`src/rtl/matrix_op_scheduler.sv`:
```
// matrix_op_scheduler
// Shares one 4x4 elementwise matrix engine among NUM_REQ requesters.
// A round-robin arbiter picks a requester. The block pulses the engine start
// and waits for done, or aborts with an error after TIMEOUT cycles. It then
// returns a tagged response. eng_sel and eng_op stay stable from grant until
// the response is consumed, so the operand muxes stay on the granted source.
module matrix_op_scheduler #(
  parameter int NUM_REQ = 4,
  parameter int OP_W    = 2,
  parameter int TIMEOUT = 64,
  localparam int IDW    = (NUM_REQ > 1) ? $clog2(NUM_REQ) : 1
) (
  input  logic                    clk,
  input  logic                    rst_n,
  input  logic [NUM_REQ-1:0]      req_valid,
  input  logic [NUM_REQ*OP_W-1:0] req_op,
  output logic [NUM_REQ-1:0]      req_ready,
  output logic                    eng_start,
  output logic [OP_W-1:0]         eng_op,
  output logic [IDW-1:0]          eng_sel,
  input  logic                    eng_done,
  output logic                    rsp_valid,
  output logic [IDW-1:0]          rsp_id,
  output logic                    rsp_err,
  input  logic                    rsp_ready,
  output logic                    busy
);

  localparam int                CNT_W    = $clog2(TIMEOUT + 1);
  localparam int                IDX_W    = IDW + 1;
  localparam logic [CNT_W-1:0]  CNT_LAST = CNT_W'(TIMEOUT - 1);
  localparam logic [CNT_W-1:0]  CNT_SAT  = CNT_W'(TIMEOUT);
  localparam logic [IDW-1:0]    LAST_RST = IDW'(NUM_REQ - 1);
  localparam logic [IDX_W-1:0]  NUM_IDX  = IDX_W'(NUM_REQ);

  typedef enum logic [1:0] {
    S_IDLE  = 2'd0,
    S_ISSUE = 2'd1,
    S_WAIT  = 2'd2,
    S_RESP  = 2'd3
  } state_t;

  state_t            state_q, state_d;
  logic [IDW-1:0]    last_grant_q, last_grant_d;
  logic [IDW-1:0]    sel_q, sel_d;
  logic [OP_W-1:0]   op_q, op_d;
  logic [CNT_W-1:0]  cnt_q, cnt_d;
  logic              err_q, err_d;

  // Arbiter results
  logic              grant_found;
  logic [IDW-1:0]    grant_idx;
  logic [NUM_REQ-1:0] grant_onehot;
  logic [OP_W-1:0]   grant_op;
  logic [IDX_W-1:0]  cand_w;
  logic [IDW-1:0]    cand;

  // Per-requester opcode view of the flat req_op bus
  logic [OP_W-1:0]   op_arr [NUM_REQ];

  generate
    for (genvar gi = 0; gi < NUM_REQ; gi++) begin : g_op_slice
      assign op_arr[gi] = req_op[gi*OP_W +: OP_W];
    end
  endgenerate

  // Round-robin search: first valid requester after last_grant, wrapping mod NUM_REQ
  always_comb begin
    grant_found  = 1'b0;
    grant_idx    = '0;
    grant_onehot = '0;
    cand_w       = '0;
    cand         = '0;
    for (int i = 0; i < NUM_REQ; i++) begin
      cand_w = {1'b0, last_grant_q} + IDX_W'(i + 1);
      if (cand_w >= NUM_IDX) begin
        cand_w = cand_w - NUM_IDX;
      end
      cand = cand_w[IDW-1:0];
      if (!grant_found && req_valid[cand]) begin
        grant_found        = 1'b1;
        grant_idx          = cand;
        grant_onehot[cand] = 1'b1;
      end
    end
    grant_op = op_arr[grant_idx];
  end

  // Next-state and per-state outputs of the scheduling FSM
  always_comb begin
    state_d      = state_q;
    last_grant_d = last_grant_q;
    sel_d        = sel_q;
    op_d         = op_q;
    cnt_d        = cnt_q;
    err_d        = err_q;
    req_ready    = '0;
    eng_start    = 1'b0;
    rsp_valid    = 1'b0;
    busy         = 1'b1;
    case (state_q)
      S_IDLE: begin
        busy = 1'b0;
        // Gated by rst_n so no accept pulse is shown while reset is held
        if (grant_found && rst_n) begin
          req_ready = grant_onehot;
          sel_d     = grant_idx;
          op_d      = grant_op;
          state_d   = S_ISSUE;
        end
      end
      S_ISSUE: begin
        eng_start = 1'b1;
        cnt_d     = '0;
        err_d     = 1'b0;
        state_d   = S_WAIT;
      end
      S_WAIT: begin
        if (cnt_q != CNT_SAT) begin
          cnt_d = cnt_q + 1'b1;
        end
        // cnt_q == 0 is the first WAIT cycle: done may be stale from the last op
        if ((cnt_q != '0) && eng_done) begin
          err_d   = 1'b0;
          state_d = S_RESP;
        end else if (cnt_q == CNT_LAST) begin
          err_d   = 1'b1;
          state_d = S_RESP;
        end
      end
      S_RESP: begin
        rsp_valid = 1'b1;
        if (rsp_ready) begin
          last_grant_d = sel_q;
          state_d      = S_IDLE;
        end
      end
      default: begin
        state_d = S_IDLE;
      end
    endcase
  end

  // State and datapath registers, cleared asynchronously
  always_ff @(posedge clk or negedge rst_n) begin
    if (!rst_n) begin
      state_q      <= S_IDLE;
      last_grant_q <= LAST_RST;
      sel_q        <= '0;
      op_q         <= '0;
      cnt_q        <= '0;
      err_q        <= 1'b0;
    end else begin
      state_q      <= state_d;
      last_grant_q <= last_grant_d;
      sel_q        <= sel_d;
      op_q         <= op_d;
      cnt_q        <= cnt_d;
      err_q        <= err_d;
    end
  end

  assign eng_sel = sel_q;
  assign eng_op  = op_q;
  assign rsp_id  = rsp_valid ? sel_q : '0;
  assign rsp_err = rsp_valid & err_q;

endmodule
```
`config.mk`:
```
export PLATFORM = asap7
export DESIGN_NAME = matrix_op_scheduler
export DESIGN_NICKNAME = d
export VERILOG_FILES = /design/src/rtl/matrix_op_scheduler.sv
export SDC_FILE = /design/constraint.sdc
export NUM_CORES = 1
export LEC_CHECK = 0
export BUFFER_PORTS_ARGS = -buffer_cell BUFx2_ASAP7_75t_R
export CORE_ASPECT_RATIO = 1.75
export CORE_UTILIZATION = 55
export CORNER = BC
export CTS_BUF_LIST = BUFx8_ASAP7_75t_R
export DETAILED_ROUTE_END_ITERATION = 16
export PLACE_DENSITY = 0.82
export SLEW_MARGIN = 20
export SYNTH_ARGS = -nofsm -noshare
export SYNTH_HDL_FRONTEND = slang
export SYNTH_SLANG_ARGS = --single-unit
```
`constraint.sdc`:
```
# times in ps, capacitances in fF
create_clock -name clk -period 210 [get_ports clk]
set_clock_uncertainty 20 [all_clocks]
set_input_delay 10.5 -clock clk [delete_from_list [all_inputs] [get_ports clk]]
set_output_delay 10.5 -clock clk [all_outputs]
set_load 1 [all_outputs]
```
== Word level (Yosys, flattened, before mapping) ==
Index checks and enable logic that the tools add are counted.

* Register bits after elaboration: 16
* Bits in latches: 0
* Bits in writable memories: 0
* Memory bits (read-only): 0
* Output and inout port bits: 14
* Word-level logic and storage cells: 113
* Memories: 0

* Add/subtract/negate cells: 9
* Multipliers: 0
* Div/mod/pow operators: 0
* Order comparisons: 13
* Eq/ne operators: 9
* Shifts and indexed selects: 0
* Muxes and demuxes: 51
* Bitwise operators: 5
* Reductions and logical operators: 20

{| class="wikitable"
|+ Operators by type and width
! operator !! count
|-
| $mux 2 || 15
|-
| $mux 4 || 6
|-
| $mux 1 || 17
|-
| $ge 3x3->1 const B || 5
|-
| $pmux 7 s2 || 1
|-
| $lt 2x3->1 const B || 4
|-
| $or 4x4->4 || 3
|-
| $logic_and 1x1->1 || 9
|-
| $bmux 1 s2 || 4
|-
| $demux 1 s2 || 4
|-
| $ge 2x1->1 const B || 4
|-
| $pmux 2 s4 || 1
|-
| $reduce_and 2->1 || 4
|-
| $sub 2x1->2 const B || 4
|-
| $add 7x1->7 const B || 1
|-
| $eq 7x6->1 const B || 1
|-
| $mux 7 || 1
|-
| $ne 7x7->1 const B || 1
|-
| $reduce_bool 7->1 || 1
|-
| $add 2x2->3 const B || 2
|-
| $ne 2x2->1 const B || 3
|-
| $bmux 2 s2 || 1
|-
| $eq 2x2->1 const B || 2
|-
| $add 2x1->3 const B || 1
|-
| 10 further kinds || 12
|}

== Longest topological paths before layout ==
* Depth in word-level cells: 19
* Depth in mapped cells: 6
* Gate-level depth less buffers: 5

== Worst setup path before layout ==
Ideal clock, no wire load.

* Path type: reg-to-reg
* From: reg cnt_q[3]
* To: reg cnt_q[4]
* Library setup time: 14.7 ps
* Arrival: 162.5 ps
* Setup slack: 12.8 ps
* Cell stages (with the launch flop): 6
* Buffers on the path: 0
* Cells stage by stage: DFFASRHQNx1 AND4x1 AND4x2 OR3x2 OA211x2 AO21x2

* Longest elaborated chain between the ends: 3
* Elaborated cells on any way between the ends: 6
* Classes of those cells: add/sub (1); eq/ne (2); mux (2); reduce/logical (1)

{| class="wikitable"
|+ RTL lines
! item !! line !! RTL
|-
| from (decl) || 47 || <nowiki>logic [CNT_W-1:0] cnt_q, cnt_d;</nowiki>
|-
| from (signal assigned) || 158 || <nowiki>cnt_q <= cnt_d;</nowiki>
|-
| $add 7x1->7 or $ne 7x7->1 (tied branches) || 120, 119 ||
|-
| $mux 7 or $ne 2x2->1 (tied branches) || -- ||
|-
| $pmux 7 s2 or $reduce_and 2->1 (tied branches) || -- ||
|}

Several ways; a longest one is shown, not always the timed one. The select of a mux whose other input is x is not followed.
A chain may end at the register's enable or synchronous reset.

== Final worst setup path ==
* From: reg last_grant_q[1]
* To: out req_ready[2]

* Longest elaborated chain between the ends: 18
* Elaborated cells on any way between the ends: 64
* Classes of those cells: add/sub (8); order compare (12); mux (30); bitwise (3); reduce/logical (11)

{| class="wikitable"
|+ RTL lines
! item !! line !! RTL
|-
| from (decl) || 44 || <nowiki>logic [IDW-1:0] last_grant_q, last_grant_d;</nowiki>
|-
| from (signal assigned) || 155 || <nowiki>last_grant_q <= last_grant_d;</nowiki>
|-
| parallel branches: the longest is 16 deep, another holds $add 2x1->3 || -- ||
|-
| $mux 4 * || 105 || <nowiki>if (grant_found && rst_n) begin</nowiki>
|-
| $mux 4 * || 101 || <nowiki>case (state_q)</nowiki>
|-
| to (decl) || 17 || <nowiki>output logic [NUM_REQ-1:0] req_ready,</nowiki>
|}

Every way passes the cells marked *. The select of a mux whose other input is x is not followed.

==> flow_metrics.py <==
metrics = {
    "layout": {
        "fillCellCount": 144,
        "utilization_pct": 79.9,
        "layout-drive-gt1-share_pct": 46.0,
        "layout_commonest_cell": "BUFx2",
        "layout_common_cells": "42 x BUFx2, 16 x INVx1, 16 x AO21x1, 16 x DFFASRHQNx1, 16 x TIEHIx1",
        "final_nets": 215,
        "instances_no_fill": 250,
        "syn_to_final_growth_pct": 37.5,
        "diodes": 0,
    },
    "clock_network": {
        "cts_buffers": 3,
        "clk_pin_slew_ps": 11,
        "clock_latency_ps": 34,
        "cts_buffer_depth": 2,
        "cts_tree": "built",
        "cts_resized": 0,
        "h-tree-depth": 1,
        "cts-root-buf": "BUFx8",
        "clkSinkCount": 16,
    },
    "sta": {
        "finalHoldViolCount": 0,
        "setup_viol": 0,
        "rsz0062_at_grt": "false",
        "maxSlewViolCount": 0,
        "period_share_pct": 97.1,
        "min_period_ps": 204,
        "finalSetupTns_ps": 0,
        "max_slew_margin_pct": 82.0,
        "tightest_slew_ps": 57.6,
        "max_freq_mhz": 4910,
    },
    "setup_path": {
        "crit_start": "last_grant_q[1]",
        "required_ps": 180,
        "end_kind": "primary output",
        "worstSetupStartpointType": "flip-flop",
        "reg2regPathDepth": 5,
        "critPathMaxFanout": 5,
        "cp_data_arrival_time_ps": 173,
        "path_class": "reg2out",
        "timing.rr.start": "cnt_q[2]",
    },
    "pwr": {
        "power_density_mw_per_mm2": 34400,
        "vdd_drop_max_uv": 9600,
        "leakage_nw": 11.7,
    },
    "routing": {
        "num_vias": 1441,
        "ant_nets": 0,
        "drt-initial-drc-count": 19,
        "avgViaCountPerCell": 5.76,
        "wl_per_cell_um": 1.49,
        "drt-total-wl_um": 372,
        "drc": 0,
        "first_pass_iters": 4,
    },
    "logic_synthesis": {
        "syn_area_per_cell_um2": 0.131,
        "yosysSeqAreaShare_pct": 35.7,
        "async_flop_share_pct": 100,
        "synth_area_um2": 17.0,
        "ys.flop_type": "DFFASRHQNx1",
        "ys.warnings.count": 1,
        "syn_inst": 130,
        "synth-seq-cells": 16,
        "synth.distinct_cells": 31,
    },
    "floorplanning": {
        "die_h_um": 9.35,
        "initial_utilization_pct": 58.1,
        "boundaryPins": 30,
        "core_area_um2": 29.2,
        "die_w_um": 6.20,
        "dieArea_um2": 57.9,
        "rows": 26,
    },
    "hold_path": {
        "hp-class": "in2reg",
        "hp-start": "req_op[6]",
        "holdPathStages": 4,
    },
    "place": {
        "portBuffers": 29,
        "dp_hpwl_um": 298,
        "gp_congestion": 0.588,
        "dp_cells": 228,
    },
    "global_route": {
        "overflow": 0,
        "track_usage_pct": 8.55,
        "grt_pass1_wl_um": 619,
        "first_global_vias": 1461,
        "grt_max_degree": 17,
    },
    "outcome": {
        "status": "complete, no violations",
    },
    "flow_run": {
        "cap_violations": 0,
    },
}
path summary, 6_finish.rpt:
| check | end | slack, ps |
|---|---|---|
| setup / recovery | req_ready[2] | 6 |
| setup reg to reg | cnt_q[4] | 11 |
| max in group asynchronous | last_grant_q[0] | 126 |
| min in group asynchronous | err_q | 13 |
| hold / removal | eng_op[0] | 1 |
| hold reg to reg | err_q | 22 |
Yosys cell counts, types with 3 or more instances:
| library cell | n | area (um2) |
|---|---|---|
| AND2x2 | 10 | 0.875 |
| BUFx6f | 3 | 0.437 |
| OA211x2 | 8 | 0.933 |
| AND4x1 | 3 | 0.306 |
| NAND2x1 | 9 | 0.787 |
| AOI21x1 | 3 | 0.350 |
| AO21x1 | 16 | 1.40 |
| AND3x1 | 4 | 0.350 |
| OAI21x1 | 6 | 0.700 |
| NOR2x1 | 5 | 0.437 |
| OR3x1 | 4 | 0.350 |
| INVx1 | 16 | 0.700 |
| DFFASRHQNx1 | 16 | 6.07 |
| OA21x2 | 5 | 0.510 |
state kept, by name, summed over array words and instances (netlist names):
register,flops
last_grant_q,2
state_q,2
cnt_q,7
eng_sel,2
eng_op,2
err_q,1
layer usage:
| metal | GRT usage, % | vias up | routed length, um |
|---|---|---|---|
| M5 | 4.47 | 0 | 22 |
| M4 | 1.78 | 24 | 27 |
| M2 | 14.3 | 752 | 100 |
| M3 | 20.1 | 87 | 223 |
| M7 | 0 | - | 0 |
| M1 | - | 578 | - |
| M6 | 0 | 0 | 0 |
kinds of logic after synthesis:
kind of cell / Yosys count / share of synthesized area [%]
XOR/XNOR: 1 / 1.03
AO/OA/AOI/OAI: 47 / 30.9
other: 1 / 0.258
buffers and inverters: 21 / 7.82
flip-flops: 16 / 35.7
AND/OR/NAND/NOR: 44 / 24.2
where the power goes:
group	leakage [nW]	internal [mW]	switching, mW
registers	1.78	0.161	0.0314
clock network	0.609	0.0859	0.0386
logic	9.33	0.257	0.229
total	11.7	0.504	0.299
critical path: stages, from the launching register on:
cell	delay [ps]
DFFASRHQNx1	51
INVx1	22
AO21x1	17
AOI21x1	7
OA211x2	27
BUFx2	15
layout make-up:
class                      instances  area (um2)  area share [%]
tie                               16       0.700            3.00
clock buffer                       4       0.700            3.00
inverter                          16       0.700            3.00
multi-input combinational         92        9.54            40.9
sequential                        16        6.07            26.0
tap                               52        1.52            6.50
timing repair buffer              54        4.11            17.6
per-stage QoR:
step	cell area, um2	total power, mW	worst slack [ps]	hold WS [ps]
6_report	23.3	0.803	6.18	0.985
4_1_cts	23.2	0.798	1.66	0.287
5_1_grt	23.3	0.828	2.76	1.77
3_3_place_gp	21.2	0.632	16.3	8.28
2_1_floorplan	17.6	0.550	12.8	-35.3
3_5_place_dp	21.2	0.638	13.3	8.24
timing repair:
item,in CTS,in global routing
hold endpoints to repair,23,0
setup buffers,4,1
cloned,0,0
endpoints found under the setup margin,1,1
hold buffers,13,0
Note: power is estimated with default switching activity, not from simulation.
